===== src/rtl/uart_boot_loader.sv =====
// UART boot loader: receives a framed program image over 8N1 serial, writes it
// into RAM at LOAD_BASE and releases the CPU from reset once the checksum matches.
module uart_boot_loader #(
    parameter int          CLKS_PER_BIT = 520,
    parameter logic [15:0] LOAD_BASE    = 16'hFF00,
    parameter logic [7:0]  MAGIC        = 8'hA5
) (
    input  logic        clock,
    input  logic        reset,
    input  logic        rx,
    output logic        cpu_reset,
    output logic [15:0] mem_address,
    output logic [7:0]  mem_data,
    output logic        mem_write_en,
    output logic        busy,
    output logic        error,
    output logic        loaded
);

    localparam int CNT_W = $clog2(CLKS_PER_BIT + 1);
    localparam logic [CNT_W-1:0] FULL_CNT = CNT_W'(CLKS_PER_BIT - 1);
    localparam logic [CNT_W-1:0] HALF_CNT = CNT_W'(CLKS_PER_BIT / 2 - 1);
    localparam logic [CNT_W-1:0] CNT_ONE  = CNT_W'(1);

    typedef enum logic [1:0] {RX_IDLE, RX_START, RX_DATA, RX_STOP} rx_state_t;
    typedef enum logic [2:0] {P_WAIT_MAGIC, P_GET_LEN, P_GET_DATA, P_GET_SUM, P_RUN} p_state_t;

    logic            rx_meta_reg, rx_sync_reg, rx_prev_reg;
    rx_state_t       rx_state_reg, rx_state_next;
    logic [CNT_W-1:0] cnt_reg, cnt_next;
    logic [2:0]      bit_reg, bit_next;
    logic [7:0]      shift_reg, shift_next;
    logic            byte_valid, frame_err;

    p_state_t        p_state_reg, p_state_next;
    logic [7:0]      len_reg, len_next;
    logic [7:0]      index_reg, index_next;
    logic [7:0]      sum_reg, sum_next;
    logic [15:0]     mem_address_reg, mem_address_next;
    logic [7:0]      mem_data_reg, mem_data_next;
    logic            mem_write_en_reg, mem_write_en_next;
    logic            error_reg, error_next;
    logic            cpu_reset_reg, cpu_reset_next;
    logic            loaded_reg, loaded_next;

    always_ff @(posedge clock or posedge reset) begin
        if (reset) begin
            rx_meta_reg      <= 1'b1;
            rx_sync_reg      <= 1'b1;
            rx_prev_reg      <= 1'b1;
            rx_state_reg     <= RX_IDLE;
            cnt_reg          <= '0;
            bit_reg          <= '0;
            shift_reg        <= '0;
            p_state_reg      <= P_WAIT_MAGIC;
            len_reg          <= '0;
            index_reg        <= '0;
            sum_reg          <= '0;
            mem_address_reg  <= LOAD_BASE;
            mem_data_reg     <= '0;
            mem_write_en_reg <= 1'b0;
            error_reg        <= 1'b0;
            cpu_reset_reg    <= 1'b1;
            loaded_reg       <= 1'b0;
        end else begin
            rx_meta_reg      <= rx;
            rx_sync_reg      <= rx_meta_reg;
            rx_prev_reg      <= rx_sync_reg;
            rx_state_reg     <= rx_state_next;
            cnt_reg          <= cnt_next;
            bit_reg          <= bit_next;
            shift_reg        <= shift_next;
            p_state_reg      <= p_state_next;
            len_reg          <= len_next;
            index_reg        <= index_next;
            sum_reg          <= sum_next;
            mem_address_reg  <= mem_address_next;
            mem_data_reg     <= mem_data_next;
            mem_write_en_reg <= mem_write_en_next;
            error_reg        <= error_next;
            cpu_reset_reg    <= cpu_reset_next;
            loaded_reg       <= loaded_next;
        end
    end

    // Serial receiver; byte_valid / frame_err are single-cycle pulses at the stop-bit sample.
    always_comb begin
        rx_state_next = rx_state_reg;
        cnt_next      = cnt_reg;
        bit_next      = bit_reg;
        shift_next    = shift_reg;
        byte_valid    = 1'b0;
        frame_err     = 1'b0;
        case (rx_state_reg)
            RX_IDLE: begin
                if (rx_prev_reg && !rx_sync_reg) begin
                    rx_state_next = RX_START;
                    cnt_next      = '0;
                end
            end
            RX_START: begin
                if (cnt_reg == HALF_CNT) begin
                    cnt_next      = '0;
                    bit_next      = '0;
                    rx_state_next = rx_sync_reg ? RX_IDLE : RX_DATA;
                end else begin
                    cnt_next = cnt_reg + CNT_ONE;
                end
            end
            RX_DATA: begin
                if (cnt_reg == FULL_CNT) begin
                    cnt_next   = '0;
                    shift_next = {rx_sync_reg, shift_reg[7:1]};
                    if (bit_reg == 3'd7) begin
                        rx_state_next = RX_STOP;
                    end else begin
                        bit_next = bit_reg + 3'd1;
                    end
                end else begin
                    cnt_next = cnt_reg + CNT_ONE;
                end
            end
            RX_STOP: begin
                if (cnt_reg == FULL_CNT) begin
                    cnt_next      = '0;
                    rx_state_next = RX_IDLE;
                    byte_valid    = rx_sync_reg;
                    frame_err     = !rx_sync_reg;
                end else begin
                    cnt_next = cnt_reg + CNT_ONE;
                end
            end
            default: rx_state_next = RX_IDLE;
        endcase
    end

    // Frame protocol; once in RUN nothing on the serial line has any effect.
    always_comb begin
        p_state_next      = p_state_reg;
        len_next          = len_reg;
        index_next        = index_reg;
        sum_next          = sum_reg;
        mem_address_next  = mem_address_reg;
        mem_data_next     = mem_data_reg;
        mem_write_en_next = 1'b0;
        error_next        = error_reg;
        cpu_reset_next    = cpu_reset_reg;
        loaded_next       = loaded_reg;
        if (p_state_reg == P_RUN) begin
            cpu_reset_next = 1'b0;
            loaded_next    = 1'b1;
        end else if (frame_err) begin
            error_next   = 1'b1;
            p_state_next = P_WAIT_MAGIC;
        end else if (byte_valid) begin
            case (p_state_reg)
                P_WAIT_MAGIC: begin
                    if (shift_reg == MAGIC) begin
                        p_state_next = P_GET_LEN;
                        error_next   = 1'b0;
                        sum_next     = '0;
                        index_next   = '0;
                    end
                end
                P_GET_LEN: begin
                    len_next     = shift_reg;
                    p_state_next = P_GET_DATA;
                end
                P_GET_DATA: begin
                    mem_data_next     = shift_reg;
                    mem_address_next  = LOAD_BASE + {8'h00, index_reg};
                    mem_write_en_next = 1'b1;
                    sum_next          = sum_reg + shift_reg;
                    index_next        = index_reg + 8'd1;
                    // A length of 0 wraps to 255 here, giving a 256-byte image.
                    if (index_reg == len_reg - 8'd1) begin
                        p_state_next = P_GET_SUM;
                    end
                end
                P_GET_SUM: begin
                    if (shift_reg == sum_reg) begin
                        p_state_next = P_RUN;
                    end else begin
                        error_next   = 1'b1;
                        p_state_next = P_WAIT_MAGIC;
                    end
                end
                default: p_state_next = P_WAIT_MAGIC;
            endcase
        end
    end

    assign busy         = (p_state_reg == P_GET_LEN) || (p_state_reg == P_GET_DATA) ||
                          (p_state_reg == P_GET_SUM);
    assign cpu_reset    = cpu_reset_reg;
    assign mem_address  = mem_address_reg;
    assign mem_data     = mem_data_reg;
    assign mem_write_en = mem_write_en_reg;
    assign error        = error_reg;
    assign loaded       = loaded_reg;

endmodule


===== config.mk =====
export PLATFORM = ihp-sg13g2
export DESIGN_NAME = uart_boot_loader
export DESIGN_NICKNAME = d
export VERILOG_FILES = /design/src/rtl/uart_boot_loader.sv
export SDC_FILE = /design/constraint.sdc
export NUM_CORES = 1
export LEC_CHECK = 0
export BUFFER_PORTS_ARGS = -buffer_cell sg13g2_buf_2
export CELL_PAD_IN_SITES_DETAIL_PLACEMENT = 1
export CELL_PAD_IN_SITES_GLOBAL_PLACEMENT = 1
export CORE_MARGIN = 22
export CORE_UTILIZATION = 52
export CTS_BUF_LIST = sg13g2_buf_8
export DETAILED_ROUTE_END_ITERATION = 6
export PLACE_DENSITY_LB_ADDON = 0.1
export SYNTH_ARGS = -nofsm -noshare
export SYNTH_HDL_FRONTEND = slang
export SYNTH_SLANG_ARGS = --single-unit

===== constraint.sdc =====
create_clock -name clock -period 4.1 [get_ports clock]
set_input_delay 0.82 -clock clock [delete_from_list [all_inputs] [get_ports clock]]
set_output_delay 0.82 -clock clock [all_outputs]
set_load 0.01 [all_outputs]

==> flow_summary.toml, run 1 <==
[clock_network]
cts_inserted_buffers = 17
postCtsSetupBuffers = 0
clock_path_buffers = 2
htree_num_levels = 4
clkSinkCount = 73
clk_pin_slew_ns = 0.03
clk_latency_ns = 0.23
cts-root-buf = "buf_8"
cts_tree = "done"
cts-resized-gates = 0
cts_hold_buffers = 0

[critical_path]
worst_path_largest_cell_delay_ns = 0.40
crit_fanout = 8
r2r_slack_ns = 2.23
worstSetupStartpointType = "register"
crit_top_cell = "nand3_1"
setup.worst_path.end_class = "register"
slowest_stage = "nand3_1"
arrival_ns = 1.96
crit_required_ns = 4.20
path_class = "reg -> reg"
path_cells = "nor4_2 > nand3_1 > nor3_2 > nand3_1 > buf_1 > nor3_1 > a21oi_1 > o21ai_1"

[global_route]
grt_pass1_wl_mm = 21.8
grt_pass1_vias = 3326
antenna_found_initial = 0
grt_max_degree = 17
grt_usage_pct = 7.25
gr-total-overflow = 0

[layout]
largest_register_ffs = 10
fillers = 926
finalNonFillerCells = 499
antenna_cells = 0
area_growth_pct = 6.68
drive_gt1_share_pct = 8.62
final_nets = 497

[timing]
fin_ws_ns = 2.23
final_max_slew_viol_count = 0
period_needed_ns = 1.87
rsz0062_at_grt = "false"
slew_headroom_pct = 83.4
drv_fanout = 1
fin_setup_tns_ns = 0
tightestPinTransition_ns = 0.416
hold_violations = 0
fmax_mhz = 535
fin_hold_ws_ns = 0.193
clock_skew_ns = 0.00502
final.period_utilization_pct = 45.6
setup_viol = 0

[outcome]
status = "finished with violations"
violations = "fanout limit"

[placement]
place_ws_ns = 2.15
io_buffer_count = 23
gp_congestion = 0.495
hpwl_mm = 10.1
dp_cells = 475

[logic_synthesis]
syn_avg_cell_area_um2 = 15.8
synth.top_cell.area_share_pct = 49.0
synth.area.top_cells = "dfrbpq_1, o21ai_1, mux2_1"
netlist_area_um2 = 7300
yosys_warnings = 1
synthCells = 462
yosysSeqAreaShare_pct = 49.0
ys_types = 32
synth_top_cell_by_area = "dfrbpq_1"
synth_seq_cells = 73

[floorplanning]
die_area_um2 = 26400
placementRows = 31
fp.dieW_um = 162
start_util_pct = 52.8
coreArea_um2 = 13800
fp.dieH_um = 162
tap_cells = 0
io_pins = 32

[power_and_ir_drop]
power.leakage_nw = 367
p_per_area_nw_per_um2 = 205
swShare_pct = 16.4
switchingPower_mw = 0.263
total_power_mw = 1.60
power_frac_comb_pct = 4.6
seqPwrFrac_pct = 64.0
pwr-share-clk_pct = 31.4
vdd_drop_max_mv = 2.02
internal_power_mw = 1.33

[run]
max_cap_violations = 0

[routing]
wl_per_cell_um = 27.0
drtAntennaViolNets = 0
drc = 0
firstDrtPassIters = 4
wirelength_mm = 13.5
via_per_inst = 6.32
drt-initial-drc-count = 175
vias = 3152

[worst_hold_path]
hp-class = "reg -> reg"
## cells in the mapped netlist
master	n
nand2_1	52
inv_1	24
nand3b_1	5
nor3_1	16
a21oi_1	25
or2_1	8
or4_1	1
dfrbpq_1	73
mux2_1	21
xor2_1	8
buf_8	2
nand4_1	9
buf_1	24
tiehi	1
xnor2_1	6
o21ai_1	59
nor2_1	30
nor4_2	1
a21o_1	4
and3_1	3
nor3_2	2
and4_1	1
nand3_1	17
a221oi_1	5
nor4_1	4
buf_4	4
nand2b_1	7
buf_2	14
and2_1	11
nor2b_1	13
a22oi_1	9
or3_1	3
## layer usage
metal | wire [um] | GRT usage, % | vias to the layer above
Metal3 | 5530 | 10.6 | 28
Metal5 | 14 | 0 | -
Metal2 | 7810 | 19.5 | 1438
Metal4 | 120 | 0 | 2
Metal1 | - | - | 1684
## kinds of logic (layout without fill, tap and decap cells)
logic type,Yosys count,after routing,synth area share [%]
other,1,8,0.0994
buffers and inverters,68,98,7.36
and+or+nand+nor,183,183,22.1
DFF,73,73,49.0
AOI/OAI and AO/OA,102,102,13.5
muxes,21,21,5.22
xor gates and xnor gates,14,14,2.78
## critical path: cells and delay by family (launching register included)
| kind | cells | cell delay (ns) |
|---|---|---|
| buffers and inverters | 1 | 0.23 |
| and+or+nand+nor | 5 | 1.14 |
| AOI/OAI and AO/OA | 2 | 0.15 |
| DFF | 1 | 0.22 |
## cell type report
| type | instances | area, um^2 | share of cell area, % |
|---|---|---|---|
| Sequential cell | 73 | 3580 | 45.9 |
| Multi-Input combinational cell | 320 | 3180 | 40.8 |
| Timing Repair Buffer | 50 | 405 | 5.19 |
| Clock buffer | 17 | 401 | 5.15 |
| Inverter | 24 | 131 | 1.68 |
| Tie cell | 8 | 58.1 | 0.745 |
| Clock inverter | 7 | 38.1 | 0.489 |
## cells in the final DEF (no fill, tap or decap), types with 5 or more instances in the layout
| cell type | netlist | final |
|---|---|---|
| a22oi_1 | 9 | 9 |
| nand2b_1 | 7 | 7 |
| buf_1 | 24 | 27 |
| and2_1 | 11 | 11 |
| buf_8 | 2 | 17 |
| inv_1 | 24 | 31 |
| nand2_1 | 52 | 52 |
| nand3b_1 | 5 | 5 |
| nand3_1 | 17 | 17 |
| buf_2 | 14 | 23 |
| mux2_1 | 21 | 21 |
| nand4_1 | 9 | 9 |
| or2_1 | 8 | 8 |
| xnor2_1 | 6 | 6 |
| tiehi | 1 | 8 |
| o21ai_1 | 59 | 59 |
| xor2_1 | 8 | 8 |
| a21oi_1 | 25 | 25 |
| nor2_1 | 30 | 30 |
| a221oi_1 | 5 | 5 |
| nor3_1 | 16 | 16 |
| dfrbpq_1 | 73 | 73 |
| nor2b_1 | 13 | 13 |
## path summary, 6_finish.rpt
kind | start | to | cells past startpoint
max | cnt_reg[4] | index_reg[7] | 8
min reg2reg | rx_meta_reg | rx_sync_reg | 0
min | rx_meta_reg | rx_sync_reg | 0
max in group asynchronous | reset | index_reg[4] | 5
min in group asynchronous | reset | mem_data[0] | 2
max reg2reg | cnt_reg[4] | index_reg[7] | 8
## power by group through the flow
stage	registers, mW	clock network (mW)	logic, mW
final	1.02	0.502	0.0735
after global routing	1.02	0.542	0.0847
after CTS	1.02	0.512	0.0741
after detailed placement	1.03	0	0.0727
after global placement	1.03	0	0.0696
after floorplan	1.03	0	0.0586
## metrics by stage
stage / cell area, um^2 / util [%]
after floorplan: 7350 / -
after global placement: 7350 / 53.1
after detailed placement: 7350 / 53.1
after CTS: 7790 / 56.3
after global routing: 7790 / 56.3
final: 7790 / 56.3
Power figures use the tool's default switching activity.
==> run 2, diff against run 1 <==
Settings changed: CORE_UTILIZATION 52 to 49.
Clock period 4.1 ns to 1.86 ns, I/O delays scaled along.
==> run 2 against run 1 <==
The run still ends with fanout limit unresolved. Sequential power rose by 120%. Clock skew fell by 0.0013 ns. Total power rose by 120%. Worst setup slack got worse by 2.0 ns. Count of clock-buffer cells in the layout did not move. Combinational power rose by 120%. Critical endpoint is now sum_reg[0]. Largest cell class unchanged.
==> flow_summary.toml, run 2 (synthesis gave the netlist of run 1 again) <==
[outcome]
status = "finished with violations"
violations = "fanout limit"

[global_route]
gr-total-overflow = 0
grt_pass1_wl_mm = 22.5
grt_pass1_vias = 3568
grt_max_degree = 17
grt_usage_pct = 7.06
antenna_found_initial = 0

[layout]
antenna_cells = 0
final_nets = 513
largest_register_ffs = 10
mostFrequentLayoutCells = "dfrbpq_1, o21ai_1, nand2_1, buf_1, inv_1"
final_common_cell = "dfrbpq_1"
post-route-util_pct = 53.7
fillers = 997
drive_gt1_share_pct = 8.93
area_growth_pct = 8.55

[critical_path]
path_class = "reg -> reg"
slowest_stage = "nand3_1"
arrival_ns = 1.71
path_cells = "nor4_2 > nand3_1 > nor3_2 > nand3_1 > buf_1 > o21ai_1 > o21ai_1"
worstSetupStartpointType = "register"
setup.worst_path.end_class = "register"
worst_path_largest_cell_delay_ns = 0.28
crit_required_ns = 1.96
crit_fanout = 7

[clock_network]
htree_num_levels = 4
cts-resized-gates = 0
cts_hold_buffers = 0
clk_latency_ns = 0.23
clk_pin_slew_ns = 0.03
cts_inserted_buffers = 17
cts_tree = "done"
postCtsSetupBuffers = 0
clock_path_buffers = 2
cts-root-buf = "buf_8"
clkSinkCount = 73

[timing]
drv_fanout = 1
final.period_utilization_pct = 86.5
slew_headroom_pct = 86.1
period_needed_ns = 1.61
fmax_mhz = 621
clock_skew_ns = 0.00372
final_max_slew_viol_count = 0
rsz0062_at_grt = "false"
fin_hold_ws_ns = 0.194
hold_violations = 0
fin_ws_ns = 0.251
tightestPinTransition_ns = 0.348
fin_setup_tns_ns = 0
setup_viol = 0

[floorplanning]
start_util_pct = 49.5
placementRows = 32
fp.dieW_um = 166
io_pins = 32
tap_cells = 0
coreArea_um2 = 14700
fp.dieH_um = 166
die_area_um2 = 27600

[routing]
wl_per_cell_um = 26.7
vias = 3321
drtAntennaViolNets = 0
drt-initial-drc-count = 170
drc = 0
firstDrtPassIters = 4
wirelength_mm = 13.8
via_per_inst = 6.45

[power_and_ir_drop]
p_per_area_nw_per_um2 = 446
vdd_drop_max_mv = 7.87
power.leakage_nw = 416
total_power_mw = 3.54

[run]
max_cap_violations = 0

[placement]
gp_congestion = 0.491
hpwl_mm = 10.5
place_ws_ns = 0.219
io_buffer_count = 23

[worst_hold_path]
hp-class = "reg -> reg"
[run 2: changes by cell type in the layout (fill, tap and decap cells not counted)]
| cell | before | now |
|---|---|---|
| buf_1 | 27 | 40 |
| buf_2 | 23 | 25 |
| buf_8 | 17 | 18 |
[run 2: final cells by class]
class	count	area, um^2	share of cell area [%]
clock buffers	17	401	5.06
clock inverters	7	38.1	0.481
inverters	24	131	1.65
multi-input cells	320	3180	40.1
flip-flops and latches	73	3580	45.1
tie cells	8	58.1	0.733
repair buffers	66	541	6.82
[run 2: worst max-delay path, delay by kind of cell (launching register included)]
family          cells  cell delay [ns]
compound gates      2             0.18
simple gates        4             0.88
flops               1             0.22
buf+inv             1             0.20
[run 2: stage by stage]
stage | instance area [um^2] | std cells
after floorplan | 7350 | 469
after global placement | 7470 | 489
after detailed placement | 7490 | 491
after CTS | 7930 | 515
after global routing | 7930 | 515
final | 7930 | 515
[run 2: metal layers]
layer   routed length [um]  vias up  track usage, %
Metal4                 344        0           0.212
Metal3                5690       48            10.3
Metal5                   0        -               0
Metal1                   -     1726               -
Metal2                7730     1547            18.8
[run 2: path summary, 6_finish.rpt]
kind / cells after the start / slack [ns] / to / start
worst max register to register: 7 / 0.25 / sum_reg[0] / cnt_reg[5]
worst max-delay path: 7 / 0.25 / sum_reg[0] / cnt_reg[5]
worst min register to register: 0 / 0.19 / rx_sync_reg / rx_meta_reg
min in group asynchronous: 2 / 0.49 / sum_reg[7] / reset
max in group asynchronous: 5 / 0.74 / cnt_reg[6] / reset
worst min-delay path: 0 / 0.19 / rx_sync_reg / rx_meta_reg
[run 2: where the power goes]
group          internal [mW]  switching (mW)
clock                  0.676           0.448
sequential              2.21          0.0417
combinational         0.0627           0.102
total                   2.95           0.592
==> run 3, diff against run 2 <==
Settings changed: BUFFER_PORTS_ARGS -buffer_cell sg13g2_buf_2 to default, CORE_UTILIZATION 49 to 51, DONT_BUFFER_PORTS from default to 1, PLACE_DENSITY from default to 0.87, PLACE_DENSITY_LB_ADDON 0.1 to default, SLEW_MARGIN from default to 20.
==> run 3 against run 2 <==
The flow still finishes with violations (fanout limit). Final cell count decreased by 4.9%. Highest routed layer unchanged. Non-clock buffer count fell by 25. Sequential share of layout area rose by 1.3 points. Critical path depth is 2 higher. Sequential cell count unchanged. Total power is 0.41% lower. Worst setup slack got worse by 0.076 ns.
==> flow_summary.toml, run 3 (synthesis gave the netlist of run 1 again) <==
[outcome]
status = "finished with violations"
violations = "fanout limit"

[routing]
wirelength_mm = 14.1
drt-initial-drc-count = 270
via_per_inst = 6.59
wl_metal4_um = 273
drc = 0
drtAntennaViolNets = 0
firstDrtPassIters = 6
detail_route.wirelength.metal2_mm = 7.66
vias = 3228
wl_per_cell_um = 28.7
metal3_length_mm = 6.13

[timing]
fin_setup_tns_ns = 0
final_max_slew_viol_count = 0
drv_fanout = 1
final.period_utilization_pct = 90.6
fmax_mhz = 593
hold_violations = 0
period_needed_ns = 1.69
tightestPinTransition_ns = 0.357
rsz0062_at_grt = "false"
setup_viol = 0
clock_skew_ns = 0.00817
slew_headroom_pct = 85.7

[critical_path]
crit_top_cell = "buf_1"
setup.worst_path.end_class = "register"
worstSetupStartpointType = "register"
r2r_slack_ns = 0.17
crit_family = "simple AND/OR/NAND/NOR gates"
reg2reg_to = "mem_data[6]"
path_class = "reg -> reg"
worst_path_largest_cell_delay_ns = 0.22
critical_path.reg2reg.startpoint = "cnt_reg[5]"
crit_fanout = 8
arrival_ns = 1.78
slowest_stage = "dfrbpq_1"
critical_path_buf_inv_count = 4
path_cells = "nor4_2 > and3_1 > nand4_1 > buf_1 > buf_1 > buf_1 > buf_1 > nand2_1 > o21ai_1"
r2r_cells = 9
crit_required_ns = 1.96

[power_and_ir_drop]
power.leakage_nw = 383
vdd_drop_max_mv = 6.74
p_per_area_nw_per_um2 = 458

[placement]
dp_cells = 466
hpwl_mm = 10.5
io_buffer_count = 0
gp_congestion = 0.486

[layout]
final_common_cell = "dfrbpq_1"
finalNonFillerCells = 490
drive_gt1_share_pct = 4.49
mostFrequentLayoutCells = "dfrbpq_1, o21ai_1, nand2_1, buf_1, inv_1"
area_growth_pct = 5.42
largest_register_ffs = 10
fillers = 938
antenna_cells = 0
final_nets = 488

[clock_network]
clkSinkCount = 73
clock_path_buffers = 2
cts-resized-gates = 0
clk_pin_slew_ns = 0.03
cts-root-buf = "buf_8"
clk_latency_ns = 0.23
cts_hold_buffers = 0
cts_inserted_buffers = 17
htree_num_levels = 4
cts_tree = "done"
postCtsSetupBuffers = 0

[floorplanning]
io_pins = 32
start_util_pct = 52.1
die_area_um2 = 26800
coreArea_um2 = 14000
fp.dieW_um = 164
tap_cells = 0
fp.dieH_um = 164
placementRows = 31

[worst_hold_path]
min_from = "rx"
whs_endpoint = "rx_meta_reg"
min_path_cells = 1
hp-class = "in -> reg"

[global_route]
antenna_found_initial = 0
grt.busiest_layer = "Metal2"
gr-total-overflow = 0
grtUsagemetal3_pct = 11.3
grt_pass1_wl_mm = 22.4
grt_max_degree = 17
grt_pass1_vias = 3412
use_metal2_pct = 19.3
gr-usage-metal4_pct = 0.0518
grt_usage_pct = 7.41

[run]
max_cap_violations = 0
[run 3: final cells by class]
type	instances	area [um^2]	area share [%]
Timing Repair Buffer	41	312	4.05
Clock buffer	17	401	5.21
Tie cell	8	58.1	0.754
Clock inverter	7	38.1	0.495
Multi-Input combinational cell	320	3180	41.3
Sequential cell	73	3580	46.5
Inverter	24	131	1.70
[run 3: per-stage QoR]
stage / setup WS (ns) / util, % / total power [mW] / area, um^2 / hold WS, ns
after detailed placement: 0.207 / 51.8 / 2.43 / 7260 / 0.188
after floorplan: 0.00903 / - / 2.39 / 7350 / 0.184
after global placement: 0.367 / 51.8 / 2.42 / 7250 / 0.184
final: 0.174 / 55.0 / 3.52 / 7700 / 0.194
after CTS: 0.195 / 55.0 / 3.54 / 7700 / 0.182
after global routing: 0.0212 / 55.0 / 3.63 / 7700 / 0.159
[run 3: worst reg2reg max path: cells and delay by family (launching register included)]
family                 cells  stage delay [ns]
AO/OA/AOI/OAI              1             0.06
buffers and inverters      4             0.62
flip-flops                 1             0.22
AND/OR/NAND/NOR            4             0.63
[run 3: worst max path at each step]
stage,depth (start not counted),from,to,slack (ns)
global placement,8,cnt_reg[5],index_reg[5],0.37
global route,9,cnt_reg[5],mem_data[4],0.02
floorplan,1,reset,bit_reg[0],0.009
CTS,9,cnt_reg[4],mem_data[4],0.19
finish,9,cnt_reg[5],mem_data[6],0.17
detailed placement,9,cnt_reg[5],mem_data[4],0.21
[run 3: routing by layer]
layer	part of all wire [%]	vias to the layer above
Metal1	-	1667
Metal2	54	1509
Metal3	44	52
Metal4	1.9	0
Metal5	0	-
[run 3: power breakdown]
part           switching (mW)  internal [mW]
Combinational           0.107         0.0593
Sequential             0.0438           2.21
Clock                   0.431          0.675
Total                   0.581           2.94
